## src/rtl/bound_flasher_pkg.sv

```systemverilog
// ----------------------------------------------------------------------------
// bound_flasher_pkg
//
// Shared definitions for the parametrised bound flasher:
//   - phase_t : sequence phase (IDLE, P1..P6) with its 3-bit status encoding
//   - PH_*    : the same encoding as plain constants for the board top-level
//               and the debug LED mux, which see phase as a bare 3-bit bus
//   - phase_is_up()  : bar direction of a phase
//   - phase_next()   : phase that follows a completed phase
// ----------------------------------------------------------------------------
package bound_flasher_pkg;

    typedef enum logic [2:0] {
        IDLE = 3'd0,
        P1   = 3'd1,
        P2   = 3'd2,
        P3   = 3'd3,
        P4   = 3'd4,
        P5   = 3'd5,
        P6   = 3'd6
    } phase_t;

    localparam logic [2:0] PH_IDLE = 3'd0;
    localparam logic [2:0] PH_P1   = 3'd1;
    localparam logic [2:0] PH_P2   = 3'd2;
    localparam logic [2:0] PH_P3   = 3'd3;
    localparam logic [2:0] PH_P4   = 3'd4;
    localparam logic [2:0] PH_P5   = 3'd5;
    localparam logic [2:0] PH_P6   = 3'd6;

    // Odd phases fill the bar, even phases drain it.
    function automatic logic phase_is_up(phase_t p);
        return (p == P1) || (p == P3) || (p == P5);
    endfunction

    // Successor of a phase that has just reached its end level. P6 either
    // wraps to P1 (auto-repeat) or returns to IDLE.
    function automatic phase_t phase_next(phase_t p, logic rep);
        phase_t n;
        case (p)
            P1:      n = P2;
            P2:      n = P3;
            P3:      n = P4;
            P4:      n = P5;
            P5:      n = P6;
            P6:      n = rep ? P1 : IDLE;
            default: n = IDLE;
        endcase
        return n;
    endfunction

endpackage : bound_flasher_pkg

```

## src/rtl/bf_step_prescaler.sv

```systemverilog
// ----------------------------------------------------------------------------
// bf_step_prescaler
//
// Divides the clock into bar-step strobes. The counter runs 0..STEP_DIV-1
// while enabled and is held at 0 while disabled, so the first strobe after
// enabling arrives exactly STEP_DIV clocks later.
//
// Ports:
//   clk     in   system clock, rising edge
//   rst     in   asynchronous active-low reset
//   en      in   count enable (sequence busy)
//   step_en out  one-clock strobe on the last count of each step period
// ----------------------------------------------------------------------------
module bf_step_prescaler #(
    parameter int STEP_DIV = 1
) (
    input  logic clk,
    input  logic rst,
    input  logic en,
    output logic step_en
);

    if (STEP_DIV < 1) begin : g_bad_div
        $error("bf_step_prescaler: STEP_DIV must be >= 1");
    end

    // A 1-bit counter is kept even for STEP_DIV=1; it simply stays at 0.
    localparam int            CW       = (STEP_DIV > 1) ? $clog2(STEP_DIV) : 1;
    localparam logic [CW-1:0] CNT_LAST = CW'(STEP_DIV - 1);

    logic [CW-1:0] count_q;

    assign step_en = en && (count_q == CNT_LAST);

    // NOTE: state registers are written only with non-blocking assignments so
    // every flop samples the pre-edge values of all the others.
    always_ff @(posedge clk or negedge rst) begin
        if (!rst) begin
            count_q <= '0;
        end else if (!en || (count_q == CNT_LAST)) begin
            count_q <= '0;
        end else begin
            count_q <= count_q + CW'(1);
        end
    end

endmodule : bf_step_prescaler

```

## src/rtl/bound_flasher_param.sv

```systemverilog
// ----------------------------------------------------------------------------
// bound_flasher_param
//
// Drives an N_LED thermometer bar through a six-phase fill/drain sequence:
//   P1 up to B1+1, P2 down to 0, P3 up to B2+1, P4 down to B1,
//   P5 up to N_LED, P6 down to 0, then IDLE (or P1 again with auto_rep).
// A flick on a step edge while P3 sits at B1+1, or P5 sits at B1+1 or B2+1,
// kicks the bar back one level into the preceding down phase.
//
// Ports:
//   clk       in   system clock, rising edge
//   rst       in   asynchronous active-low reset
//   flick     in   start request in IDLE, kickback request on kick levels
//   auto_rep  in   1 = restart P1 after P6 instead of going IDLE
//   led       out  bar, led[i] = (i < level)
//   busy      out  high whenever phase != IDLE
//   phase     out  phase encoding (IDLE=0, P1..P6=1..6)
// ----------------------------------------------------------------------------
module bound_flasher_param
    import bound_flasher_pkg::*;
#(
    parameter int N_LED    = 16,
    parameter int B1       = 5,
    parameter int B2       = 10,
    parameter int STEP_DIV = 1
) (
    input  logic             clk,
    input  logic             rst,
    input  logic             flick,
    input  logic             auto_rep,
    output logic [N_LED-1:0] led,
    output logic             busy,
    output logic [2:0]       phase
);

    if (!((B1 > 0) && (B1 < B2) && (B2 < N_LED - 1))) begin : g_bad_bounds
        $error("bound_flasher_param: require 0 < B1 < B2 < N_LED-1");
    end

    localparam int LW = $clog2(N_LED + 1);

    // End levels of each phase; the kick points coincide with the P1 and P3
    // end levels.
    localparam logic [LW-1:0] P1_END  = LW'(B1 + 1);
    localparam logic [LW-1:0] P3_END  = LW'(B2 + 1);
    localparam logic [LW-1:0] P4_END  = LW'(B1);
    localparam logic [LW-1:0] P5_END  = LW'(N_LED);
    localparam logic [LW-1:0] KICK_LO = P1_END;
    localparam logic [LW-1:0] KICK_HI = P3_END;

    phase_t        phase_q, phase_d;
    logic [LW-1:0] level_q, level_d;
    logic          step_en;
    logic          kick;
    phase_t        tgt;
    logic [LW-1:0] end_lvl;

    bf_step_prescaler #(
        .STEP_DIV (STEP_DIV)
    ) u_prescaler (
        .clk     (clk),
        .rst     (rst),
        .en      (phase_q != IDLE),
        .step_en (step_en)
    );

    // Step-edge next state. Only consulted while busy and step_en is high;
    // the IDLE values it produces are never loaded.
    // NOTE: every variable assigned here gets a default at the top of the
    // block, so no path can leave one unassigned and infer a latch.
    always_comb begin
        kick    = 1'b0;
        tgt     = phase_q;
        level_d = level_q;
        end_lvl = '0;
        phase_d = phase_q;

        if (flick) begin
            if ((phase_q == P3) && (level_q == KICK_LO)) begin
                kick = 1'b1;
            end
            if ((phase_q == P5) && ((level_q == KICK_LO) || (level_q == KICK_HI))) begin
                kick = 1'b1;
            end
        end

        // A kick moves into the preceding down phase and takes its first
        // step there, replacing the normal increment.
        if (kick) begin
            tgt = (phase_q == P3) ? P2 : P4;
        end

        if (kick || !phase_is_up(tgt)) begin
            level_d = level_q - LW'(1);
        end else begin
            level_d = level_q + LW'(1);
        end

        case (tgt)
            P1:      end_lvl = P1_END;
            P3:      end_lvl = P3_END;
            P4:      end_lvl = P4_END;
            P5:      end_lvl = P5_END;
            default: end_lvl = '0;
        endcase

        // The phase advances on the same edge the level lands on its end
        // value, including a kick from P5 at B1+1 that lands straight on the
        // P4 end level.
        if (level_d == end_lvl) begin
            phase_d = phase_next(tgt, auto_rep);
        end else begin
            phase_d = tgt;
        end
    end

    always_ff @(posedge clk or negedge rst) begin
        if (!rst) begin
            phase_q <= IDLE;
            level_q <= '0;
        end else if (phase_q == IDLE) begin
            // Start does not wait for a step; the level stays at 0 and the
            // first increment follows one full step period later.
            if (flick) begin
                phase_q <= P1;
            end
        end else if (step_en) begin
            phase_q <= phase_d;
            level_q <= level_d;
        end
    end

    for (genvar i = 0; i < N_LED; i++) begin : g_led
        assign led[i] = (level_q > LW'(i));
    end

    assign busy  = (phase_q != IDLE);
    assign phase = phase_q;

endmodule : bound_flasher_param

```

## config.mk

```make
export PLATFORM = asap7
export DESIGN_NAME = bound_flasher_param
export DESIGN_NICKNAME = d
export VERILOG_FILES = /design/src/rtl/bound_flasher_pkg.sv /design/src/rtl/bf_step_prescaler.sv /design/src/rtl/bound_flasher_param.sv
export SDC_FILE = /design/constraint.sdc
export NUM_CORES = 1
export LEC_CHECK = 0
export BUFFER_PORTS_ARGS = -buffer_cell BUFx4_ASAP7_75t_R
export CORE_MARGIN = 1.5
export CORE_UTILIZATION = 50
export CORNER = BC
export DETAILED_ROUTE_END_ITERATION = 10
export GPL_TIMING_DRIVEN = 1
export PLACE_DENSITY_LB_ADDON = 0.3
export SLEW_MARGIN = 15
export SYNTH_ARGS = -nofsm -noshare
export SYNTH_HDL_FRONTEND = slang
export SYNTH_SLANG_ARGS = --single-unit
```

## constraint.sdc

```tcl
# times in ps, capacitances in fF
create_clock -name clk -period 240 [get_ports clk]
set_input_delay 36 -clock clk [delete_from_list [all_inputs] [get_ports clk]]
set_output_delay 36 -clock clk [all_outputs]
set_load 5 [all_outputs]
```

==> results of run 1 <==
-- synth_stat cells (all sizes together) (2+ instances only) --
| cell type | number |
|---|---|
| OR3 | 8 |
| AND4 | 5 |
| OA211 | 4 |
| OR2 | 4 |
| NOR3 | 2 |
| AO31 | 2 |
| INV | 11 |
| DFFASRHQN | 8 |
| AND3 | 7 |
| XNOR2 | 10 |
| NAND2 | 9 |
| OAI21 | 4 |
| OA21 | 6 |
| BUF | 9 |
| AO21 | 12 |
| NOR2 | 6 |
| AND2 | 9 |
| OR4 | 5 |
| OA31 | 2 |
-- power groups by stage --
stage / logic [mW] / registers (mW) / clock network (mW)
finish: 1.02 / 0.116 / 0.0340
floorplan: 0.710 / 0.111 / 0
global route: 1.05 / 0.117 / 0.0360
global placement: 0.961 / 0.119 / 0
detailed placement: 0.972 / 0.121 / 0
CTS: 1.01 / 0.116 / 0.0336
-- critical path: cells and delay by family (launching register included) --
kind            cells  cell delay (ps)
compound gates      4               69
simple gates        4              109
buf+inv             1               17
flops               1               53
-- placed cells by master (no fill, tap or decap), drive strengths merged --
master / n
AND4: 5
AOI21: 1
XNOR2: 10
BUF: 65
AND3: 7
OR4: 5
AO31: 2
AO221: 1
XOR2: 1
OA211: 4
AO211: 1
OR2: 4
DFFASRHQN: 8
OA21: 6
AO21: 12
OR3: 8
OA31: 2
NOR2: 6
NOR3: 2
AO22: 1
OAI21: 4
NAND3: 1
OR5: 1
INV: 11
AND2: 9
NAND2: 9
AOI22: 1
TIEHI: 8
-- state kept, by name, indices dropped and copies added, names as in the netlist --
register and flops:
level_q 5, phase 3
-- cells by family (layout without fill, tap and decap cells) --
family          Yosys count  count (layout)
flops                     8               8
buf+inv                  20              76
other cells               1               8
simple gates             57              57
compound gates           35              35
xor+xnor                 11              11
-- metal layers --
layer | share of wire | routed length (µm)
M4 | 0.094 | 37
M5 | 0.015 | 6
M3 | 0.55 | 217
M6 | 0 | 0
M2 | 0.34 | 133
M7 | 0 | 0
-- final timing paths --
check,endpoint,depth (start not counted),from,slack (ps)
max in group asynchronous,level_q[3]$_DFFE_PN0P_,1,rst,222
min,phase[1]$_DFFE_PN0P_,1,rst,5
min in group clk,phase[0]$_DFFE_PN0P_,3,auto_rep,49
min reg2reg,phase[2]$_DFFE_PN0P_,3,phase[1]$_DFFE_PN0P_,75
max reg2reg,phase[0]$_DFFE_PN0P_,9,level_q[3]$_DFFE_PN0P_,-14
max,phase[0]$_DFFE_PN0P_,9,level_q[3]$_DFFE_PN0P_,-14
-- metrics by stage --
| step | setup TNS, ps | area [µm²] | cells |
|---|---|---|---|
| CTS | -45.1 | 22.9 | 235 |
| detailed placement | -48.5 | 22.1 | 227 |
| floorplan | -25.6 | 16.4 | 139 |
| global route | -46.6 | 22.9 | 235 |
| finish | -32.2 | 22.9 | 235 |
| global placement | -37.1 | 22.1 | 227 |
-- layout make-up --
class	count	area [µm²]
Tap cell	40	1.17
Timing Repair Buffer	62	5.93
Sequential cell	8	3.03
Clock buffer	3	0.219
Tie cell	8	0.350
Fill cell	168	7.39
Inverter	11	0.496
Multi-Input combinational cell	103	11.7
-- timing repair --
item / 4_1_cts / 5_1_grt
cloned: 0 / 0
endpoints found under the setup margin: 3 / 6
gates resized for setup: 3 / 3
pin swaps: 8 / 7
setup buffers: 5 / 1
==> results by stage, run 1 <==
Pwr:
- Summed over all cells, the static leakage comes to approximately 16 nW.
- Internal power comes to about 650 µW.
- Of the total power, the share spent switching nets is 0.446.
- Of the total power, registers draw 0.099.
- The total power consumption of the routed design is approximately 1.2 mW.
- The largest voltage drop on the vdd net is roughly 26 mV.
- The power density relative to cell area is slightly above 50000 mW/mm².
- The share of total power dissipated in combinational logic is 0.871.
- For this design the total switching power over the nets is 521 µW.
- Of the total power, the clock network draws 0.029.

Global routing:
- The number of global-route vias before repair is approximately 1400.
- In the global route stage, M2 resource usage came out at 0.139.
- The pin count of the biggest net entering global routing is 11.
- The global-route congestion overflow total is 0.
- The global-route track usage on M4 is 0.0199.
- The total global routing track utilization is 0.0658.
- The busiest layer in global routing is M3.
- The first global-routing pass estimated about 660 µm of wire.
- For this run, global-route usage on M3 was measured as 0.144.

Layout:
- In the final layout, the share of cells above drive strength 1 is 0.579.
- The synthesis-to-layout area growth is 44.4%.
- At the end of the flow, the number of nets in the layout was roughly 200.
- For this run, the share of the core covered by cells in the final layout is 0.756.
- The number of antenna diodes in the final layout is 0.

Yosys:
- Of all cell types, the one taking the most synthesized area is DFFASRHQNx1.
- The average cell area after synthesis is 0.120 µm².
- By area the synthesized netlist is led by DFFASRHQNx1 (19%), XNOR2x2 (10%), AO21x1 (6.1%).
- After synthesis, the largest family of logic cells by area is simple AND/OR/NAND/NOR gates.
- The number of different library cells used by synthesis comes to 35.
- Of the total synthesized cell area, the portion taken by XOR and XNOR cells is 0.111.
- The share of the synthesized area in the top cell type is 0.191.
- The fraction of synthesis flops using an asynchronous set or reset pin is 1.00.
- The share of the synthesized area in compound gates (AO/OA/AOI/OAI) is 0.270.
- After technology mapping, the gate count stands at about 130.
- Of the total synthesized cell area, the portion taken by full adders, half adders and majority gates is 0.
- The most used flip-flop cell after synthesis is DFFASRHQNx1.
- The count of synthesis-stage warnings from yosys is 1.
- The synthesized area is between 15 and 20 µm².
- The synthesized design contains 8 register bits.
- The sequential fraction of the synthesis area is 0.191.
- The area fraction in and, or, nand and nor cells after synthesis is 0.344.

Placement:
- Detailed placement finished with a half-perimeter wire length of 333 µm.
- The worst setup slack before clock tree synthesis is -18.4 ps.
- The port buffer count is 23.
- The placer congestion estimate is 0.495.

STA:
- The final clock skew is ~2 ps.
- The minimum clock period is approximately 250 ps.
- In this run the tightest slew margin relative to its limit is 0.872.
- Setup violations remaining at the end of the flow were counted as 3.
- The count of final hold-check violations is 0.
- Setup repair after global routing could not meet its margin everywhere.
- The worst path setup slack after routing is -13.7 ps.
- The actual transition at the worst max-transition pin is about 41 ps.
- Static timing analysis puts the maximum clock frequency at 3940 MHz.
- The number of max-slew violations in the final report is 0.
- The final hold slack is around 5.1 ps.
- Of the available clock period, the critical path in the final layout requires 1.06.

Routing:
- The overall via count from detail_route is between 1000 and 1500.
- Once detail routing completed, the nets flagged for antenna violations numbered 0.
- Using the TritonRoute via totals, the vias-per-cell ratio works out to between 6 and 7.
- After the first detailed-routing iteration, the DRC count stood at 14.
- The DRC violation count after routing is 0.
- After detailed routing, the average wire length per cell comes to 1.68 µm.
- The pre-antenna-repair detailed-routing pass consisted of 3 iterations.
- The total wire length is between 300 and 400 µm.

Critical path:
- The worst setup path category is register to register.
- STA classifies the critical path endpoint as a register.
- The worst path arrival time is 278 ps.
- The largest individual stage delay along the critical path comes from the cell DFFASRHQNx1.
- The highest fanout seen on the critical path is 7.
- Traced cell by cell, the critical path runs through AND2x4 -> AND4x2 -> BUFx3 -> AOI21x1 -> AND4x1 -> AO21x1 -> OR5x2 -> AO22x1 -> AO221x1.
- The sort of element at the start of the critical path is a register.
- The highest cell delay on the worst timing path is about 53 ps.
- The required time of the critical path is between 200 and 300 ps.

Run status:
- The run finished, with violations left.
- The final reports fail on negative setup slack.

Floorplanning:
- In this run the standard cell core region covers roughly 30 µm².
- The effective utilization at floorplan is 0.524.
- The number of placement rows is 20.
- Pin placement for this block handled 24 I/O pins.
- From bottom edge to top edge, the die measures about 8.6 µm.
- The die width is roughly 8.6 µm.
- The area of the die is 74.6 µm².

Clocking:
- The CTS tree is built.
- The CTS root buffer is BUFx2.
- The clock drives 8 sinks.
- The later-pin clock latency in the skew report is approximately 28 ps.
- The clock input transition at the sequential cells of the worst setup and hold paths is around 12 ps.
- The clock passes through at most 2 buffers.
- The maximum level of the CTS H-tree is 1.
- Buffers inserted during clock tree synthesis total 3.
- The number of hold buffers added after CTS was 0.

Min path:
- The path category of the worst min-delay check is primary input to async pin.

Run:
- Across the run, the number of max-cap violations was 0.
(Power assumes the default switching activity.)
==> run 2: changes to the inputs <==
- GPL_ROUTABILITY_DRIVEN: unset -> 1
- PLACE_DENSITY: unset -> 0.77
- PLACE_DENSITY_LB_ADDON: 0.3 -> unset
==> run 2 against run 1 <==
  * The run still ends with negative setup slack unresolved
  * Final area shrank 2.6%
  * Maximum frequency shrank 1.7%
  * Setup slack lost 4.3 ps
  * Clock skew shrank 0.51 ps
  * Hold slack gained 1.3 ps
  * Combinational power shrank 4%
  * Total power shrank 2.9%
  * Utilization shrank 2.0 points
  * Largest power group unchanged
  * Highest routed layer unchanged
==> results by stage, run 2 (synthesis results as in run 1) <==
Run status:
- The flow ran to the end, but the final reports show violations.
- The final reports fail on negative setup slack.

Clocking:
- The clock passes through at most 2 buffers.
- The sink count of the clock tree is 8.
- TritonCTS built the clock tree.
- Clock tree synthesis selected as its root buffer the cell BUFx2.
- The maximum level of the CTS H-tree is 1.
- The number of clock buffers inserted by TritonCTS is 3.
- The clock input transition at the sequential cells of the worst setup and hold paths is between 10 and 15 ps.
- The clock reaches the later pin of the worst-skew pair after between 20 and 30 ps.

Critical path:
- The worst setup path category is register to register.
- STA puts the critical path data arrival time at 271 ps.
- At the worst endpoint, the required time is about 250 ps.
- The slack of the worst reg-to-reg path is -18 ps.
- STA classifies the critical path endpoint as a register.
- In this run the worst path has a maximum fanout of 7.
- The worst setup path is launched from a register.

Layout:
- The number of flip-flops in the largest register is 5.
- The repair_antennas step left the layout with diodes totalling 0.
- The register ranked first by flip-flop count is level_q.
- The most common cell after layout, fill and taps aside is BUFx3.
- In the final layout, the share of cells above drive strength 1 is 0.556.
- At the end of the flow, the number of nets in the layout was about 200.
- Relative to the synthesized area, the layout overhead comes to 40.7%.
- The finished layout cell area is between 20 and 25 µm².
- In the layout the commonest cells are BUFx3 (30), BUFx4 (23), AO21x1 (11), INVx1 (10), XNOR2x2 (10).

STA:
- Measured against its own limit, the worst slew margin works out to 0.847.
- The worst path setup slack after routing is -18.0 ps.
- The number of max-slew violations in the final report was 0.
- Timing would allow up to just under 4000 MHz.
- For the finished layout, the period the worst path requires is between 200 and 300 ps.
- The final setup violation count is 3.
- Setup repair after global routing could not meet its margin everywhere.
- Clock skew on the completed layout was measured at ~1.5 ps.
- For the pin with the worst max-slew slack, the measured transition is between 40 and 50 ps.
- The count of final hold-check violations came to 0.
- The part of the cycle the worst path needs is 1.07.

Placement:
- The placement-stage cell area is about 22 µm².
- Detailed placement ended at an HPWL of between 300 and 400 µm.
- The count of buffers added on input and output ports is 23.
- The worst setup slack before clock tree synthesis is -17.6 ps.
- The placer congestion estimate is 0.504.

Global routing:
- The total global routing track utilization is 0.0635.
- The global-route congestion overflow total is 0.
- The number of global-route vias before repair is 1323.
- The wire length of the first global-routing pass is ~640 µm.
- Entering global routing, the biggest net connects 13 pins.

Floorplanning:
- The height of the die is ~8.6 µm.
- The placeable core area is 30.3 µm².
- For this configuration, the core starts out at a cell density of 0.524.
- From left edge to right edge, the die measures 8.64 µm.
- The number of placement rows is 20.
- The floorplan step defined a die boundary enclosing approximately 75 µm².
- Pin placement for this block handled 24 I/O pins.

Routing:
- The length of routed wiring on M2 is between 100 and 150 µm.
- In this run, the number of DRC markers left after iteration 0 of detailed routing was 43.
- Wires add up to about 380 µm.
- The routed design uses 27 µm of M4 wire.
- Detailed routing placed a total of 191 µm of wire on M3.
- The first detailed-routing pass ran for 4 iterations.
- For this run, design rule violations remaining after detail routing come to 0.
- The overall via count from detail_route is around 1400.
- The count of nets left with antenna violations once routing finished came out at 0.
- The mean number of vias per cell is 6.31.
- After detailed routing, the average wire length per cell comes to about 1.7 µm.

Pwr:
- The leakage power of the design is between 15 and 20 nW.
- The largest voltage drop on the vdd net is 26.4 mV.
- In this run the power density over the cells is about 50000 mW/mm².

Min path:
- The path category of the worst min-delay check is primary input to async pin.

Run:
- The max-cap check violation count is 0.
==> run 2: final cells by class <==
cell class | count | area (µm²)
multi-input combinational | 103 | 11.7
fill | 170 | 7.99
timing repair buffer | 56 | 5.41
sequential | 8 | 3.03
tap | 40 | 1.17
inverter | 11 | 0.496
tie | 8 | 0.350
clock buffer | 3 | 0.219
==> run 2: worst paths after layout <==
check	from	endpoint	cells after the start
hold / removal	rst	phase[2]$_DFFE_PN0P_	1
min in group clk	auto_rep	phase[0]$_DFFE_PN0P_	3
hold reg to reg	phase[1]$_DFFE_PN0P_	phase[2]$_DFFE_PN0P_	2
setup / recovery	level_q[1]$_DFFE_PN0P_	phase[0]$_DFFE_PN0P_	8
max in group asynchronous	rst	level_q[4]$_DFFE_PN0P_	1
setup reg to reg	level_q[1]$_DFFE_PN0P_	phase[0]$_DFFE_PN0P_	8
==> run 2: stage by stage <==
step	utilization	hold slack (ps)	total power, mW	std cells	TNS [ps]
3_3_place_gp	0.723	40.5	1.08	224	-35.5
4_1_cts	0.737	6.48	1.14	229	-40.2
2_1_floorplan	-	19.1	0.822	139	-25.6
6_report	0.737	6.41	1.13	229	-45.7
3_5_place_dp	0.723	41.2	1.09	224	-47.0
5_1_grt	0.737	5.20	1.17	229	-66.2
==> run 2: what timing repair did <==
item,4_1_cts,5_1_grt
setup endpoints to repair,3,4
resized for setup,1,0
pin swaps,1,1
hold buffers,0,0
setup buffers,2,1
==> run 2: layer usage <==
metal	share of wire	track usage	vias up
M4	0.071	0.0140	19
M3	0.50	0.132	83
M2	0.39	0.143	773
M1	-	-	570
M5	0.034	0.0174	0
M7	0	0	-
M6	0	0	0
==> run 2: worst max-delay path: stages, from the launching register on <==
cell,delay [ps]
DFFASRHQNx1,54
NOR2x1,20
AND4x2,37
OR3x1,18
XNOR2x2,23
XNOR2x2,25
OR3x2,29
NOR2x1,16
AO221x1,20
==> run 2: power breakdown <==
group	switching, mW	internal, mW
clock	0.0164	0.0167
sequential	0.0344	0.0895
combinational	0.455	0.521
==> run 3: changes to the inputs <==
- HOLD_SLACK_MARGIN: unset -> 8.0
- PLACE_DENSITY: 0.77 -> unset
- PLACE_DENSITY_LB_ADDON: unset -> 0.12
==> run 3 against run 2 <==
  * Critical path type unchanged
  * The run still ends with negative setup slack unresolved
  * Highest routed layer unchanged
  * Hold slack improved by 11 ps
  * Register-to-register slack is essentially flat
  * Combinational power rose by 8%
==> results by stage, run 3 (synthesis results as in run 1) <==
Clocking:
- In this run the deepest clock path goes through 2 buffers.
- CTS placed an instance of BUFx2 at the clock tree root.
- The sink count of the clock tree is 8.
- In this run the number of H-tree levels came out at 1.
- The CTS tree is built.
- The clock input transition at the sequential cells of the worst setup and hold paths is between 10 and 15 ps.
- The later-pin clock latency in the skew report is 27 ps.
- The number of clock buffers inserted by TritonCTS is 3.

STA:
- Setup violations remaining at the end of the flow were counted as 3.
- Measured against its own limit, the worst slew margin works out to 0.895.
- Across all setup checks in the final design, the least slack found is -19.2 ps.
- For this run, the top clock speed supported by timing is slightly below 4000 MHz.
- The number of max-slew violations in the final report is 0.
- The clock arrives with around 1.3 ps of skew.
- Of the available clock period, the critical path in the final layout requires 1.08.
- Setup repair after global routing could not meet its margin everywhere.
- For the pin with the worst max-slew slack, the measured transition is between 30 and 40 ps.
- The final hold slack is around 18 ps.
- After layout, the minimum clock period comes to 259 ps.
- The count of final hold-check violations is 0.

Routing:
- The length of the first detailed-routing pass in iterations is 3.
- The per-cell routed wire length is approximately 1.6 µm.
- The amount of wire on M4 after detailed routing is ~28 µm.
- In the routed design, unresolved DRC markers number 0.
- The length of routed wiring on M2 is between 100 and 150 µm.
- After detailed routing, no signal wire sits above M5.
- Dividing the detail-routed via count by the number of cells gives slightly above 6.
- Detailed routing inserted a total of approximately 1500 vias.
- Wire segments on M3 add up to ~200 µm in the final route.
- Summed over all layers, the routed wires come to about 380 µm.
- The post-detailed-route count of antenna-violating nets is 0.
- In this run, the number of DRC markers left after iteration 0 of detailed routing was 14.

Critical path:
- STA puts the critical path data arrival time at 273 ps.
- The number of cell instances on the worst register-to-register path is 10.
- The kind of capture point of the worst setup path is a register.
- The required time of the critical path is 254 ps.
- The sort of element at the start of the critical path is a register.
- The worst setup path category is register to register.
- Of all nets on the critical path, the largest fanout is 4.

Layout:
- The net count reported at finish is approximately 200.
- The number of filler cells placed in the layout is roughly 150.
- The number of inserted diodes is 0.
- The register with the most flip-flops in the layout has 5 of them.
- The library cell used most frequently in the layout, excluding fill and tap cells, is BUFx3.
- The finished layout cell area is between 20 and 25 µm².
- The share of post-route cells with drive strength above 1 is 0.593.
- Ranked by flip-flop count, first place goes to level_q.
- In the layout the commonest cells are BUFx3 (37), BUFx4 (23), AO21x1 (11), INVx1 (10), XNOR2x2 (10).
- The sequential standard cell area is between 3 and 4 µm².
- The area of the multi-input gates is between 10 and 15 µm².
- The synthesis-to-layout area growth is 48.1%.

Floorplanning:
- Row generation in the floorplan step produced 20 rows.
- The floorplan step defined a die boundary enclosing 74.6 µm².
- From bottom edge to top edge, the die measures ~8.6 µm.
- The floorplan step set the die width to approximately 8.6 µm.
- The core region is ~30 µm².
- In this run the count of I/O pins placed on the die edge is 24.
- For this configuration, the core starts out at a cell density of 0.524.

Run status:
- The flow ran to the end, but the final reports show violations.
- The final reports fail on negative setup slack.

Pwr:
- The leakage power of the design is between 15 and 20 nW.
- The largest voltage drop on the vdd net is around 29 mV.
- Of the total power, the share spent switching nets is 0.442.
- The share of total power in combinational logic is 0.877.
- Internal power comes to about 670 µW.
- Dividing total power by cell area gives a power density of 50700 mW/mm².
- Of the total power, registers draw 0.095.
- The net switching component of the power is 528 µW.
- Of the total power, the clock network draws 0.028.

Global routing:
- The wire length of the first global-routing pass is around 650 µm.
- Entering global routing, the biggest net connects 10 pins.
- The total global routing track utilization is 0.0639.
- The number of global-route vias before repair was between 1000 and 1500.
- The global-route congestion overflow total is 0.

Placement:
- Port buffering added 23 buffers.
- At the placement stage, the worst setup path has a slack of -21.4 ps.
- The HPWL reported at the end of detailed placement is about 320 µm.
- After detailed placement, the total cell area comes to between 20 and 25 µm².
- The placer congestion estimate is 0.499.

Min path:
- The path category of the worst min-delay check is primary input to async pin.

Run:
- The tool flagged a number of max-cap violations equal to 0.
==> run 3: changes by cell type in the layout (fill, tap and decap cells not counted) <==
cell	before	now
BUFx2	3	4
NOR3x2	0	1
NOR2x2	0	1
NOR3x1	2	1
NOR2x1	6	5
BUFx3	30	37
OR5x2	0	1
BUFx6f	3	5
OR5x1	1	0
==> run 3: power by group through the flow <==
stage	registers (mW)	logic, mW	clock network (mW)
2_1_floorplan	0.111	0.710	0
4_1_cts	0.113	1.05	0.0330
6_report	0.114	1.05	0.0330
3_5_place_dp	0.120	0.975	0
5_1_grt	0.116	1.08	0.0348
3_3_place_gp	0.119	0.969	0
==> run 3: path summary, 6_finish.rpt <==
check	start	to	slack, ps
worst min register to register	phase[2]$_DFFE_PN0P_	phase[2]$_DFFE_PN0P_	71
worst max register to register	level_q[3]$_DFFE_PN0P_	phase[2]$_DFFE_PN0P_	-19
worst max-delay path	level_q[3]$_DFFE_PN0P_	phase[2]$_DFFE_PN0P_	-19
worst min-delay path	rst	phase[2]$_DFFE_PN0P_	18
min in group clk	auto_rep	phase[0]$_DFFE_PN0P_	49
max in group asynchronous	rst	level_q[3]$_DFFE_PN0P_	210
==> run 3: layer usage <==
metal	vias up	GRT usage
M5	0	0.0109
M3	77	0.141
M7	-	0
M2	798	0.135
M4	13	0.0188
M1	589	-
M6	0	0
==> run 3: stage by stage <==
stage               cells  utilization  power, mW  setup TNS [ps]
finish                239        0.775       1.19           -53.7
global placement      227        0.734       1.09           -50.0
CTS                   239        0.777       1.20           -52.7
floorplan             139            -      0.822           -25.6
detailed placement    227        0.734       1.10           -57.8
global route          239        0.775       1.23           -67.5
==> run 3: layout make-up <==
class                   instances  share of cell area
clock buffers                   3             0.00930
multi-input cells             103               0.505
repair buffers                 66               0.272
tie cells                       8              0.0149
inverters                      11              0.0211
well taps                      40              0.0496
flip-flops and latches          8               0.129
==> run 3: worst max-delay path: stages (launching register included) <==
cell and delay [ps]:
DFFASRHQNx1 51, BUFx6f 19, NOR3x2 11, AND4x2 29, OR3x1 15, BUFx3 13
AO211x2 24, AND4x1 22, OR3x2 19, OA31x2 23, AO31x2 17
==> run 3: what timing repair did <==
| action | CTS | global route |
|---|---|---|
| resized for setup | 6 | 0 |
| setup buffers | 9 | 1 |
| hold buffers | 1 | 0 |
| pin swaps | 17 | 5 |
| endpoints found under the setup margin | 4 | 5 |
| hold endpoints to repair | 8 | 0 |
